<file path="src/rtl/id_ex_operand_stage.sv">
// ID/EX pipeline register with the EX-side operand logic that feeds the 32-bit ALU:
// ALU control decode, immediate extension, EX/MEM and MEM/WB forwarding, and
// destination/write-enable selection for write-back.
module id_ex_operand_stage #(
  parameter int XLEN = 32
) (
  input  logic            clk,
  input  logic            rst,
  input  logic            stall,
  input  logic            flush,
  input  logic            id_valid,
  input  logic [XLEN-1:0] id_rs_data,
  input  logic [XLEN-1:0] id_rt_data,
  input  logic [15:0]     id_imm16,
  input  logic [4:0]      id_rs,
  input  logic [4:0]      id_rt,
  input  logic [4:0]      id_rd,
  input  logic [1:0]      id_alu_op,
  input  logic [5:0]      id_funct,
  input  logic            id_alu_src,
  input  logic            id_reg_dst,
  input  logic            id_reg_write,
  input  logic            exmem_reg_write,
  input  logic [4:0]      exmem_rd,
  input  logic [XLEN-1:0] exmem_result,
  input  logic            memwb_reg_write,
  input  logic [4:0]      memwb_rd,
  input  logic [XLEN-1:0] memwb_data,
  output logic [XLEN-1:0] alu_a,
  output logic [XLEN-1:0] alu_b,
  output logic [3:0]      alu_ctl,
  output logic [XLEN-1:0] ex_store_data,
  output logic [4:0]      ex_dst,
  output logic            ex_reg_write,
  output logic            ex_valid,
  output logic            ex_illegal
);

  // ID/EX pipeline fields
  logic            valid_r;
  logic [XLEN-1:0] rs_data_r;
  logic [XLEN-1:0] rt_data_r;
  logic [15:0]     imm_r;
  logic [4:0]      rs_r;
  logic [4:0]      rt_r;
  logic [4:0]      rd_r;
  logic [1:0]      alu_op_r;
  logic [5:0]      funct_r;
  logic            alu_src_r;
  logic            reg_dst_r;
  logic            reg_write_r;

  // EX-side combinational values
  logic [XLEN-1:0] fwd_rs_s;
  logic [XLEN-1:0] fwd_rt_s;
  logic [XLEN-1:0] imm_ext_s;
  logic            funct_ok_s;

  // Pipeline register: reset and flush both load an all-zero bubble, stall holds
  always_ff @(posedge clk) begin
    if (rst || flush) begin
      valid_r     <= 1'b0;
      rs_data_r   <= {XLEN{1'b0}};
      rt_data_r   <= {XLEN{1'b0}};
      imm_r       <= 16'd0;
      rs_r        <= 5'd0;
      rt_r        <= 5'd0;
      rd_r        <= 5'd0;
      alu_op_r    <= 2'b00;
      funct_r     <= 6'd0;
      alu_src_r   <= 1'b0;
      reg_dst_r   <= 1'b0;
      reg_write_r <= 1'b0;
    end else if (!stall) begin
      valid_r     <= id_valid;
      rs_data_r   <= id_rs_data;
      rt_data_r   <= id_rt_data;
      imm_r       <= id_imm16;
      rs_r        <= id_rs;
      rt_r        <= id_rt;
      rd_r        <= id_rd;
      alu_op_r    <= id_alu_op;
      funct_r     <= id_funct;
      alu_src_r   <= id_alu_src;
      reg_dst_r   <= id_reg_dst;
      reg_write_r <= id_reg_write;
    end
  end

  // ALU control decode from the registered ALUOp/funct; unknown R-type funct defaults to ADD
  always_comb begin
    alu_ctl    = 4'b0010;
    funct_ok_s = 1'b1;
    case (alu_op_r)
      2'b00: alu_ctl = 4'b0010;
      2'b01: alu_ctl = 4'b0110;
      2'b11: alu_ctl = 4'b0001;
      2'b10: begin
        case (funct_r)
          6'b100000: alu_ctl = 4'b0010;
          6'b100010: alu_ctl = 4'b0110;
          6'b100100: alu_ctl = 4'b0000;
          6'b100101: alu_ctl = 4'b0001;
          6'b100111: alu_ctl = 4'b1100;
          6'b101010: alu_ctl = 4'b0111;
          default: begin
            alu_ctl    = 4'b0010;
            funct_ok_s = 1'b0;
          end
        endcase
      end
      default: alu_ctl = 4'b0010;
    endcase
  end

  // Forwarding for rs: EX/MEM beats MEM/WB, and $0 is never forwarded
  always_comb begin
    fwd_rs_s = rs_data_r;
    if ((rs_r != 5'd0) && exmem_reg_write && (exmem_rd == rs_r)) begin
      fwd_rs_s = exmem_result;
    end else if ((rs_r != 5'd0) && memwb_reg_write && (memwb_rd == rs_r)) begin
      fwd_rs_s = memwb_data;
    end else begin
      fwd_rs_s = rs_data_r;
    end
  end

  // Forwarding for rt, shared by the b operand and the store data path
  always_comb begin
    fwd_rt_s = rt_data_r;
    if ((rt_r != 5'd0) && exmem_reg_write && (exmem_rd == rt_r)) begin
      fwd_rt_s = exmem_result;
    end else if ((rt_r != 5'd0) && memwb_reg_write && (memwb_rd == rt_r)) begin
      fwd_rt_s = memwb_data;
    end else begin
      fwd_rt_s = rt_data_r;
    end
  end

  // Operand selection and write-back control; OR-immediate zero-extends, all else sign-extends
  always_comb begin
    if (alu_op_r == 2'b11) begin
      imm_ext_s = {{(XLEN-16){1'b0}}, imm_r};
    end else begin
      imm_ext_s = {{(XLEN-16){imm_r[15]}}, imm_r};
    end
    alu_a         = fwd_rs_s;
    alu_b         = alu_src_r ? imm_ext_s : fwd_rt_s;
    ex_store_data = fwd_rt_s;
    ex_dst        = reg_dst_r ? rd_r : rt_r;
    ex_valid      = valid_r;
    ex_illegal    = valid_r & ~funct_ok_s;
    ex_reg_write  = valid_r & reg_write_r & funct_ok_s;
  end

endmodule

</file>
<file path="config.mk">
export PLATFORM = asap7
export DESIGN_NAME = id_ex_operand_stage
export DESIGN_NICKNAME = d
export VERILOG_FILES = /design/src/rtl/id_ex_operand_stage.sv
export SDC_FILE = /design/constraint.sdc
export NUM_CORES = 1
export LEC_CHECK = 0
export BUFFER_PORTS_ARGS = -buffer_cell BUFx4_ASAP7_75t_R
export CAP_MARGIN = 20
export CORE_ASPECT_RATIO = 1.2
export CORE_MARGIN = 2.5
export CORE_UTILIZATION = 40
export CORNER = BC
export CTS_BUF_LIST = BUFx4_ASAP7_75t_R
export DETAILED_ROUTE_END_ITERATION = 7
export GPL_TIMING_DRIVEN = 0
export MAX_ROUTING_LAYER = M5
export PLACE_DENSITY = 0.64
export SKIP_CTS_REPAIR_TIMING = 1
export SLEW_MARGIN = 10
export SYNTH_ARGS = -nofsm -noshare
export SYNTH_HDL_FRONTEND = slang
export SYNTH_SLANG_ARGS = --single-unit
export TNS_END_PERCENT = 50
</file>
<file path="constraint.sdc">
# times in ps, capacitances in fF
create_clock -name clk -period 260 [get_ports clk]
set_input_delay 39 -clock clk [delete_from_list [all_inputs] [get_ports clk]]
set_output_delay 39 -clock clk [all_outputs]
set_load 5 [all_outputs]
</file>
==> results of run 1 <==
-- layout make-up --
type | instances | area share
multi-input combinational | 551 | 0.421
timing repair buffer | 322 | 0.251
tap | 128 | 0.0257
inverter | 79 | 0.0238
clock inverter | 6 | 0.00702
buffer | 82 | 0.0491
clock buffer | 10 | 0.00702
sequential | 107 | 0.215
-- path summary, 6_finish.rpt --
kind                                     from             to  slack, ps  cells past startpoint
worst max-delay path                  rs_r[0]      alu_a[19]        -71                      8
worst min register to register  rs_data_r[21]  rs_data_r[21]         56                      2
worst max register to register      alu_src_r      alu_src_r        137                      3
worst min-delay path                 id_rd[0]        rd_r[0]          8                      2
-- cell usage after synthesis, types with 2 or more instances --
cell type	instances
INVx1	79
OA21x2	7
AOI21x1	64
AO21x1	6
OR3x1	68
BUFx2	73
NAND2x1	115
NOR2x1	19
XOR2x2	4
OA211x2	141
XNOR2x2	15
BUFx6f	8
DFFHQNx1	107
AO21x2	30
OA31x2	32
OR4x1	5
NOR3x1	2
AND3x1	33
-- routing by layer --
metal	share of wire	track usage
M5	0.095	0.0567
M3	0.43	0.175
M2	0.37	0.198
M4	0.11	0.0452
M7	0	-
M6	0	-
-- logic make-up after synthesis --
group           count (synthesis)
flops                         107
simple gates                  250
compound gates                282
xor+xnor                       19
buf+inv                       161
-- power by group through the flow --
stage | sequential [mW] | combinational, mW | clock [mW]
3_5_place_dp | 0.697 | 0.498 | 0
2_1_floorplan | 0.693 | 0.295 | 0
6_report | 0.673 | 0.539 | 0.348
5_1_grt | 0.675 | 0.557 | 0.369
3_3_place_gp | 0.697 | 0.497 | 0
4_1_cts | 0.673 | 0.500 | 0.352
-- worst max-delay path, stage by stage, from the launching register on --
cell and delay (ps):
DFFHQNx1 52, XNOR2x2 28, OR4x1 29, OR3x2 37
BUFx3 19, BUFx6f 12, OA211x2 28, AOI21x1 12
BUFx6f 16
-- per-stage QoR --
stage                util  power (mW)
global route        0.579        1.60
CTS                 0.550        1.52
global placement    0.542        1.19
detailed placement  0.542        1.20
finish              0.579        1.56
floorplan               -       0.988
-- cell usage in the layout (no fill, tap or decap), types with 15 or more instances in the layout --
master	netlist	routed
INVx1	79	79
OA211x2	141	141
AO21x2	30	30
AND3x1	33	33
OA31x2	32	32
DFFHQNx1	107	101
BUFx6f	8	101
AOI21x1	64	64
NAND2x1	115	115
XNOR2x2	15	15
BUFx4	0	215
BUFx3	1	29
NOR2x1	19	18
OR3x1	68	66
BUFx2	73	60
-- sequential cells by signal (all words and copies together) (netlist names), 2 cells and up --
name and count:
rs_data_r 32, rt_data_r 32, imm_r 16, funct_r 6, rd_r 5, rs_r 5
rt_r 5, alu_op_r 2
==> summary.md, run 1 <==
| Metric | Value |
|---|---|
| Outcome | `finished with violations` |
| P_sw | `0.505 mW` |
| Via density | `7.17` |
| Async set-reset flop share out of synthesis | `0` |
| # DRC | `0` |
| Yosys warns | `1` |
| Final setup fails | `98` |
| Routed WL | `roughly 3.7 mm` |
| # clock sinks | `between 100 and 150` |
| CP arrival | `292 ps` |
| Largest net degree at the start of global routing | `19` |
| Clock share of power | `0.223` |
| Net Sw Frac | `0.324` |
| #FFs+latches synth | `approximately 110` |
| Normalized max-slew margin | `0.825` |
| Grt ovf | `0` |
| M2 Wirelength | `1.37 mm` |
| Die Ht | `22.5 microns` |
| Net Count, Synth | `1006` |
| Failing checks | `setup timing` |
| Worst Hold Class | `in2reg` |
| PnR worst setup slack | `-71.3 ps` |
| Sequential area share after synthesis | `0.305` |
| P_leak | `104 nW` |
| Logic gate share of total power | `0.346` |
| I/O Pins | `295` |
| Max-slew violations | `0` |
| Critical path startpoint category | `flip-flop` |
| RD Place Congestion | `0.628` |
| Fin Hold WS | `~7.5 ps` |
| Flop pwr share | `0.431` |
| Row Count | `64` |
| Period utilization | `1.27` |
| Final-report hold violation count | `0` |
| Pre-CTS setup slack | `-20.7 ps` |
| Initial Util | `0.408` |
| Fraction of synthesized cell area in xor and xnor cells | `0.0298` |
| Peak VDD IR | `between 3000 and 4000 uV` |
| CORE AREA | `251 sq um` |
| Multi-input gate area | `61.3 sq um` |
| Antenna cells | `0` |
| Tightest Pin Transition | `56.1 ps` |
| CP endpoint kind | `output pin` |
| WL M3 | `1.61 mm` |
| Port buffer count | `293` |
| Mean Syn Cell Area | `~0.13 sq um` |
| Synth Flop Type | `DFFHQNx1` |
| Initial DRC count | `around 150` |
| Post-synthesis compound-gate area fraction | `0.347` |
| Dpl cells | `1240` |
| WL per Instance | `around 2.9 microns` |
| Number of CTS-inserted buffers | `9` |
| Die W | `19.6 microns` |
| Cells after synthesis | `819` |
| Cell Area, Placed | `136 sq um` |
| # Max-Cap Violations | `0` |
| Clk buf depth | `2` |
| Max frequency | `3020 MHz` |
| Detail Placement HPWL | `roughly 3.1 mm` |
| Global-route wire length before repair | `roughly 5.2 mm` |
| Yosys top cell area share | `0.305` |
| Pwr Density | `between 10000 and 15000 nW/um^2` |
| Post-Synthesis Cell Area | `102 sq um` |
| Largest family of logic cells by synthesized area | `compound AO/OA/AOI/OAI gates` |
| Post-synthesis adder-cell area fraction | `0` |
| Post-synthesis simple-gate area fraction | `0.221` |
| Setup CP Type | `reg2out` |
| Wire length on M4 | `403 microns` |
| Main area contributors after synthesis | `DFFHQNx1 (30%), OA211x2 (16%), NAND2x1 (9.8%), AOI21x1 (7.3%), OA31x2 (6.8%)` |
| Synth area leader | `DFFHQNx1` |
| Final instance area | `145 sq um` |
| CTS tree | `built` |
| Number of global-route vias before repair | `8257` |
| Final ANT Viol Nets | `0` |
| Drt pass-1 iters | `4` |
| Share of post-route cells with drive strength above 1 | `0.574` |
| CTS clock-pin slew for the worst setup and hold paths | `approximately 29 ps` |
| Worst Path Required | `221 ps` |
| Max FO, Critical Path | `6` |
| Clk Latency, worst-skew pair | `52 ps` |
| Area growth from synthesis to layout | `42.0%` |
| All-layer global routing usage | `0.125` |
| Clock Root Buffer | `BUFx4` |
| Fill count | `1414` |
| Setup_tns | `-5810 ps` |
| Cell Count, Final, Fillers Out | `1285` |
| Internal power | `1.05 mW` |
| H-tree depth | `3` |
| Area of the die | `about 440 sq um` |
| Clock skew | `0 ps` |
| Register area | `31.3 sq um` |
| Layout Nets | `1339` |
| Vias | `9214` |
| Unrepaired setup endpoints after global routing | `yes` |
| Crit path time final | `around 330 ps` |
| Netlist cell types | `29` |
Note: power is estimated with default switching activity, not from simulation.
==> run 2: changes to the inputs <==
--- a/config.mk
+++ b/config.mk
@@ -8,14 +8,14 @@
 export BUFFER_PORTS_ARGS = -buffer_cell BUFx4_ASAP7_75t_R
 export CAP_MARGIN = 20
 export CORE_ASPECT_RATIO = 1.2
-export CORE_MARGIN = 2.5
+export CORE_MARGIN = 1.2
 export CORE_UTILIZATION = 40
 export CORNER = BC
 export CTS_BUF_LIST = BUFx4_ASAP7_75t_R
 export DETAILED_ROUTE_END_ITERATION = 7
 export GPL_TIMING_DRIVEN = 0
 export MAX_ROUTING_LAYER = M5
-export PLACE_DENSITY = 0.64
+export PLACE_DENSITY = 0.67
 export SKIP_CTS_REPAIR_TIMING = 1
 export SLEW_MARGIN = 10
 export SYNTH_ARGS = -nofsm -noshare
==> constraint.sdc (replaced) <==
# times in ps, capacitances in fF
create_clock -name clk -period 270 [get_ports clk]
set_input_delay 40.5 -clock clk [delete_from_list [all_inputs] [get_ports clk]]
set_output_delay 40.5 -clock clk [all_outputs]
set_load 5 [all_outputs]
==> run 2 against run 1 <==
- the flow still finishes with violations (setup timing)
- die area fell by 23%
- first-iteration DRC count up 12%
- clock-buffer cell count fell by 1
- power down 1.3%
- critical path depth unchanged
- sequential power down 3.6%
- register-to-register slack gained 9 ps
- routed wire length fell by 10%
- clock power grew 6.9%
- worst setup slack improved by 3.4 ps
- non-clock buffer count fell by 4
- worst hold slack lost 2.1 ps
==> summary.md, run 2 (same netlist as run 1, synthesis figures left out) <==
| Metric | Value |
|---|---|
| Outcome | `finished with violations` |
| Failing checks | `setup timing` |
| Tightest Pin Transition | `56.5 ps (+0.343 ps)` |
| Routed WL | `3.35 mm (-10%)` |
| Pre-CTS setup slack | `-12.4 ps (+8.30 ps)` |
| Clock share of power | `0.242 (+0.019)` |
| Area of the die | `339 sq um (-23%)` |
| Top flop regs | `rs_data_r x32, rt_data_r x32, imm_r x16` |
| Worst Path Required | `230 ps (+9 ps)` |
| Max-slew violations | `0 (unchanged)` |
| HP Start | `id_rt[2]` |
| Unrepaired setup endpoints after global routing | `yes` |
| Worst path cell trace | `XNOR2x2, OR4x2, BUFx3, NOR2x2, BUFx2, OA211x2, AOI21x1, BUFx4` |
| Global-route wire length before repair | `4.78 mm (-7.9%)` |
| R2R depth | `3 (unchanged)` |
| Vias | `9198 (-0.17%)` |
| Normalized max-slew margin | `0.823 (-0.00107)` |
| Via density | `7.18 (+0.14%)` |
| Clock skew | `0 ps (unchanged)` |
| PnR worst setup slack | `-67.9 ps (+3.41 ps)` |
| Port buffer count | `293 (unchanged)` |
| WL M3 | `1.49 mm (-7.3%)` |
| Period utilization | `1.25` |
| Number of global-route vias before repair | `8560 (+3.7%)` |
| Max frequency | `between 2000 and 3000 MHz` |
| Peak VDD IR | `3770 uV (+14%)` |
| Net Sw Frac | `0.336 (+0.0123)` |
| # clock sinks | `107 (unchanged)` |
| Most common cell after layout, fill and taps aside | `BUFx4` |
| Detail Placement HPWL | `2.67 mm (-14%)` |
| Slowest stage delay, CP | `53 ps (about the same)` |
| Drt pass-1 iters | `4 (unchanged)` |
| Worst Hold Path EP | `rt_r[2]` |
| Setup CP Type | `reg2out` |
| Hold-critical path depth | `2 (unchanged)` |
| Worst Path Buf+Inv | `3 (unchanged)` |
| # DRC | `0 (unchanged)` |
| Logic gate share of total power | `0.337 (-0.009)` |
| P_leak | `105 nW (+0.63%)` |
| Reg-to-Reg End | `alu_src_r` |
| Fin util | `0.582 (+0.00232)` |
| CORE AREA | `251 sq um (unchanged)` |
| Die Ht | `19.9 microns (-12%)` |
| CP arrival | `297 ps (+5 ps)` |
| Kind of cell adding the most delay to the critical path | `buffers and inverters` |
| Final setup fails | `96 (-2.0%)` |
| Power Total | `1.54 mW (-1.3%)` |
| Critical path startpoint category | `flip-flop` |
| Grt ovf | `0 (unchanged)` |
| # Max-Cap Violations | `0 (unchanged)` |
| WL per Instance | `2.62 microns (-10%)` |
| Largest net degree at the start of global routing | `22 (+3)` |
| Commonest cells after routing, fill and taps aside | `BUFx4 (215), OA211x2 (141), NAND2x1 (115)` |
| Die W | `17.0 microns (-13%)` |
| Final ANT Viol Nets | `0 (unchanged)` |
| All-layer global routing usage | `0.148 (+0.0230)` |
| Critical R2R Launch | `alu_src_r` |
| Crit path time final | `338 ps` |
| I/O Pins | `295 (unchanged)` |
| Final instance area | `146 sq um (+0.40%)` |
| Internal power | `1.02 mW (-3.1%)` |
| Worst Hold Class | `in2reg` |
| Number of CTS-inserted buffers | `9 (unchanged)` |
| Max FO, Critical Path | `8 (+2)` |
| H-tree depth | `3 (unchanged)` |
| RD Place Congestion | `0.638 (+1.7%)` |
| CTS clock-pin slew for the worst setup and hold paths | `35 ps (+6 ps)` |
| Cell Area, Placed | `136 sq um (unchanged)` |
| Row Count | `64 (unchanged)` |
| Layout Nets | `1335 (-0.30%)` |
| Initial DRC count | `173 (+12%)` |
| Clk Latency, worst-skew pair | `53 ps (about the same)` |
| Flop pwr share | `0.421 (-0.010)` |
| Initial Util | `0.408 (unchanged)` |
| Pwr Density | `10500 nW/um^2 (-1.6%)` |
| M2 Wirelength | `1.26 mm (-7.7%)` |
| Share of post-route cells with drive strength above 1 | `0.575 (+0.00112)` |
| CP endpoint kind | `output pin` |
| Clk buf depth | `2 (unchanged)` |
| Wire length on M4 | `287 microns (-29%)` |
| R2R setup slack | `146 ps (+9 ps)` |
| P_sw | `0.518 mW (+2.5%)` |
| CTS tree | `built` |
| Clock Root Buffer | `BUFx4` |
| Final-report hold violation count | `0 (unchanged)` |
| Antenna cells | `0 (unchanged)` |
| Slowest-stage cell, CP | `DFFHQNx2` |
| Area growth from synthesis to layout | `42.6%` |
| Worst setup startpoint | `rs_r[2]` |
-- run 2: worst reg2reg max path, delay by kind of cell (launching register included) --
family | cells | stage delay [ps]
AO/OA/AOI/OAI | 1 | 20
buffers and inverters | 1 | 36
flip-flops | 1 | 50
AND/OR/NAND/NOR | 1 | 13
-- run 2: how the worst max path moves through the flow --
stage | to | slack, ps | depth (start not counted)
after floorplan | alu_b[21] | 11 | 7
after global placement | alu_a[17] | -12 | 8
after detailed placement | alu_a[17] | -12 | 8
after CTS | alu_b[17] | -74 | 8
after global routing | alu_a[10] | -74 | 8
final | alu_a[10] | -68 | 8
-- run 2: per-stage QoR --
stage | setup TNS, ps | instances | hold slack [ps]
3_3_place_gp | -647 | 1240 | 56.0
2_1_floorplan | 0 | 819 | 51.2
5_1_grt | -6054 | 1281 | 3.44
6_report | -5399 | 1281 | 5.49
3_5_place_dp | -615 | 1240 | 56.1
4_1_cts | -6344 | 1256 | 6.89
-- run 2: metal layers --
layer | vias to the layer above | part of all wire | track usage
M1 | 3537 | - | -
M6 | 0 | 0 | -
M7 | - | 0 | -
M2 | 4880 | 0.38 | 0.249
M3 | 567 | 0.45 | 0.211
M5 | 0 | 0.092 | 0.0646
M4 | 214 | 0.086 | 0.0363
-- run 2: layout make-up --
type | instances | area [sq um]
Inverter | 79 | 3.46
Sequential cell | 107 | 31.3
Timing Repair Buffer | 318 | 36.1
Buffer | 82 | 7.48
Clock buffer | 9 | 0.919
Fill cell | 1397 | 105
Multi-Input combinational cell | 551 | 61.5
Tap cell | 128 | 3.73
Clock inverter | 7 | 1.52
-- run 2: power groups by stage --
stage | logic (mW) | clock network, mW | registers [mW]
after floorplan | 0.284 | 0 | 0.668
after detailed placement | 0.477 | 0 | 0.671
after CTS | 0.478 | 0.376 | 0.648
after global placement | 0.476 | 0 | 0.671
final | 0.518 | 0.372 | 0.649
after global routing | 0.536 | 0.388 | 0.651
==> run 3: changes to the inputs <==
--- a/config.mk
+++ b/config.mk
@@ -5,6 +5,7 @@
 export SDC_FILE = /design/constraint.sdc
 export NUM_CORES = 1
 export LEC_CHECK = 0
+export ABC_AREA = 1
 export BUFFER_PORTS_ARGS = -buffer_cell BUFx4_ASAP7_75t_R
 export CAP_MARGIN = 20
 export CORE_ASPECT_RATIO = 1.2
@@ -15,7 +16,7 @@
 export DETAILED_ROUTE_END_ITERATION = 7
 export GPL_TIMING_DRIVEN = 0
 export MAX_ROUTING_LAYER = M5
-export PLACE_DENSITY = 0.67
+export PLACE_DENSITY = 0.66
 export SKIP_CTS_REPAIR_TIMING = 1
 export SLEW_MARGIN = 10
 export SYNTH_ARGS = -nofsm -noshare
==> run 3 against run 2 <==
- the flow still finishes with violations (setup timing)
- fmax rose by 6.5%
- critical path type unchanged
- worst setup slack improved by 21 ps
- largest power group unchanged
- combinational power is 3% lower
- register-to-register slack better by 19 ps
- sequential share of layout area fell by 0.51 points
- cell count rose by 7.0%
- die area up 2.3%
- synthesized cell count up 9.3%
- area after synthesis is 2.6% higher
- critical path depth is 3 higher
==> summary.md, run 3 <==
| Metric | Value |
|---|---|
| P_leak | `112 nW (+6.6%)` |
| Die Ht | `20.2 microns (+1.1%)` |
| Cell Area, Placed | `139 sq um (+2.0%)` |
| Clk Latency, worst-skew pair | `50 ps (-3 ps)` |
| Worst Path Required | `230 ps (about the same)` |
| Tightest Pin Transition | `57.9 ps (+1.41 ps)` |
| Critical path startpoint category | `flip-flop` |
| Sequential area share after synthesis | `0.297 (-0.00769)` |
| Setup_tns | `-3501 ps (+1898 ps)` |
| Layout Nets | `1424 (+6.7%)` |
| Mean Syn Cell Area | `0.117 sq um (-6.1%)` |
| Peak VDD IR | `2960 uV (-21%)` |
| Area growth from synthesis to layout | `42.4%` |
| PnR worst setup slack | `-47.2 ps (+20.7 ps)` |
| Clock skew | `0 ps (unchanged)` |
| Slowest-stage cell, CP | `DFFHQNx2` |
| Final ANT Viol Nets | `0 (unchanged)` |
| Slowest stage delay, CP | `54 ps (about the same)` |
| Largest net degree at the start of global routing | `17 (-23%)` |
| # DRC | `0 (unchanged)` |
| Number of global-route vias before repair | `8724 (+1.9%)` |
| Wire length on M4 | `330 microns (+15%)` |
| Port buffer count | `293 (unchanged)` |
| Net Count, Synth | `1082 (+7.6%)` |
| CORE AREA | `259 sq um (+3.1%)` |
| All-layer global routing usage | `0.144 (-0.00415)` |
| Fill count | `1512 (+8.2%)` |
| Failing checks | `setup timing` |
| I/O Pins | `295 (unchanged)` |
| RD Place Congestion | `0.609 (-4.7%)` |
| Fin util | `0.578 (-0.00336)` |
| Yosys top cell area share | `0.297 (-0.00769)` |
| Via density | `6.67 (-7.1%)` |
| # Max-Cap Violations | `0 (unchanged)` |
| Fin Hold WS | `11.2 ps (+5.76 ps)` |
| CTS clock-pin slew for the worst setup and hold paths | `24 ps (-11 ps)` |
| Unrepaired setup endpoints after global routing | `yes` |
| Pre-CTS setup slack | `-3.95 ps (+8.40 ps)` |
| Detail Placement HPWL | `2.64 mm (-1.1%)` |
| Synth Flop Type | `DFFHQNx1` |
| Initial DRC count | `114 (-34%)` |
| Multi-input gate area | `64.7 sq um (+5.4%)` |
| Cells after synthesis | `895 (+9.3%)` |
| Crit path time final | `317 ps (-20.7 ps)` |
| Initial Util | `0.406 (-0.00191)` |
| Period utilization | `1.17 (-0.0767)` |
| WL M3 | `1.57 mm (+5.1%)` |
| Clk buf depth | `2 (unchanged)` |
| Antenna cells | `0 (unchanged)` |
| Final instance area | `150 sq um (+2.5%)` |
| CTS tree | `built` |
| Pwr Density | `9720 nW/um^2 (-7.8%)` |
| Routed WL | `3.31 mm (-1.1%)` |
| Area of the die | `347 sq um (+2.3%)` |
| Clock Root Buffer | `BUFx4` |
| Vias | `9146 (-0.57%)` |
| Post-synth top cells | `NAND2x1 (154), AOI21x1 (116), INVx1 (116)` |
| H-tree depth | `3 (unchanged)` |
| Normalized max-slew margin | `0.819 (-0.00442)` |
| Async set-reset flop share out of synthesis | `0 (unchanged)` |
| Cell Count, Final, Fillers Out | `1371 (+7.0%)` |
| # clock sinks | `107 (unchanged)` |
| CP arrival | `277 ps (-21 ps)` |
| CP endpoint kind | `output pin` |
| Power Total | `1.45 mW (-5.5%)` |
| Most numerous cell in the Yosys netlist | `NAND2x1` |
| Max frequency | `3150 MHz (+6.5%)` |
| Max-slew violations | `0 (unchanged)` |
| Post-Synthesis Cell Area | `105 sq um (+2.6%)` |
| Worst Hold Class | `in2reg` |
| Max FO, Critical Path | `6 (-2)` |
| Main area contributors after synthesis | `DFFHQNx1 (30%), AOI21x1 (13%), NAND2x1 (13%), OA211x2 (12%), OAI21x1 (9.0%)` |
| Final-report hold violation count | `0 (unchanged)` |
| Worst path cell trace | `INVx1, AOI21x1, NAND2x1, NOR2x2, NAND2x2, BUFx3, BUFx3, OAI21x1, OAI21x1, AOI21x1, BUFx4` |
| Most common cell after layout, fill and taps aside | `BUFx4` |
| #FFs+latches synth | `107 (unchanged)` |
| Dpl cells | `1318 (+6.3%)` |
| WL per Instance | `2.42 microns (-7.6%)` |
| Netlist cell types | `25 (-14%)` |
| M2 Wirelength | `1.22 mm (-3.4%)` |
| Commonest cells after routing, fill and taps aside | `BUFx4 (255), NAND2x1 (145), AOI21x1 (116)` |
| Grt ovf | `0 (unchanged)` |
| Drt pass-1 iters | `5 (+1)` |
| Setup CP Type | `reg2out` |
| Synth area leader | `DFFHQNx1` |
| Final setup fails | `96 (unchanged)` |
| Die W | `17.2 microns (+1.1%)` |
| Global-route wire length before repair | `4.82 mm (+0.79%)` |
| Share of post-route cells with drive strength above 1 | `0.525 (-0.0504)` |
| Register area | `31.3 sq um (about the same)` |
| Outcome | `finished with violations` |
| Yosys warns | `1 (unchanged)` |
| Row Count | `65 (+1.6%)` |
| Top flop regs | `rs_data_r x32, rt_data_r x32, imm_r x16` |
| Number of CTS-inserted buffers | `9 (unchanged)` |
==> run 3: kinds of logic after synthesis <==
| kind of cell | after synthesis | share of synthesized area |
|---|---|---|
| AOI/OAI and AO/OA | 319 | 0.352 |
| xor gates and xnor gates | 13 | 0.0198 |
| DFF | 107 | 0.297 |
| and+or+nand+nor | 269 | 0.231 |
| buffers and inverters | 187 | 0.0999 |
==> run 3: worst paths after layout <==
kind                             startpoint       end  slack [ps]  cells after the start
worst max register to register      rt_r[1]   rt_r[1]         165                      3
worst min-delay path            id_imm16[4]  imm_r[4]          11                      2
worst min register to register     imm_r[9]  imm_r[9]          56                      2
worst max-delay path                rt_r[4]  alu_b[1]         -47                     11
==> run 3: cell type report <==
type | count | area share
plain buffers | 70 | 0.0494
clock buffers | 10 | 0.00682
well taps | 130 | 0.0253
inverters | 117 | 0.0347
multi-input cells | 602 | 0.433
flip-flops and latches | 107 | 0.209
clock inverters | 5 | 0.00244
repair buffers | 330 | 0.239
==> run 3: critical path, delay by kind of cell (launching register included) <==
kind / cells / cell delay (ps)
AOI/OAI and AO/OA: 4 / 41
buffers and inverters: 4 / 70
DFF: 1 / 54
and+or+nand+nor: 3 / 54
==> run 3: report_power, final <==
| part | leakage, nW | switching [mW] | internal, mW |
|---|---|---|---|
| registers | 17.8 | 0.0238 | 0.623 |
| logic | 92.9 | 0.237 | 0.264 |
| clock network | 1.01 | 0.208 | 0.0984 |
| total | 112 | 0.469 | 0.985 |
==> run 3: per-layer routing <==
| metal | up-vias | share of wire | global-route usage |
|---|---|---|---|
| M7 | - | 0 | - |
| M6 | 0 | 0 | - |
| M5 | 0 | 0.060 | 0.0446 |
| M4 | 164 | 0.10 | 0.0480 |
| M3 | 531 | 0.47 | 0.219 |
| M2 | 4820 | 0.37 | 0.230 |
| M1 | 3631 | - | - |
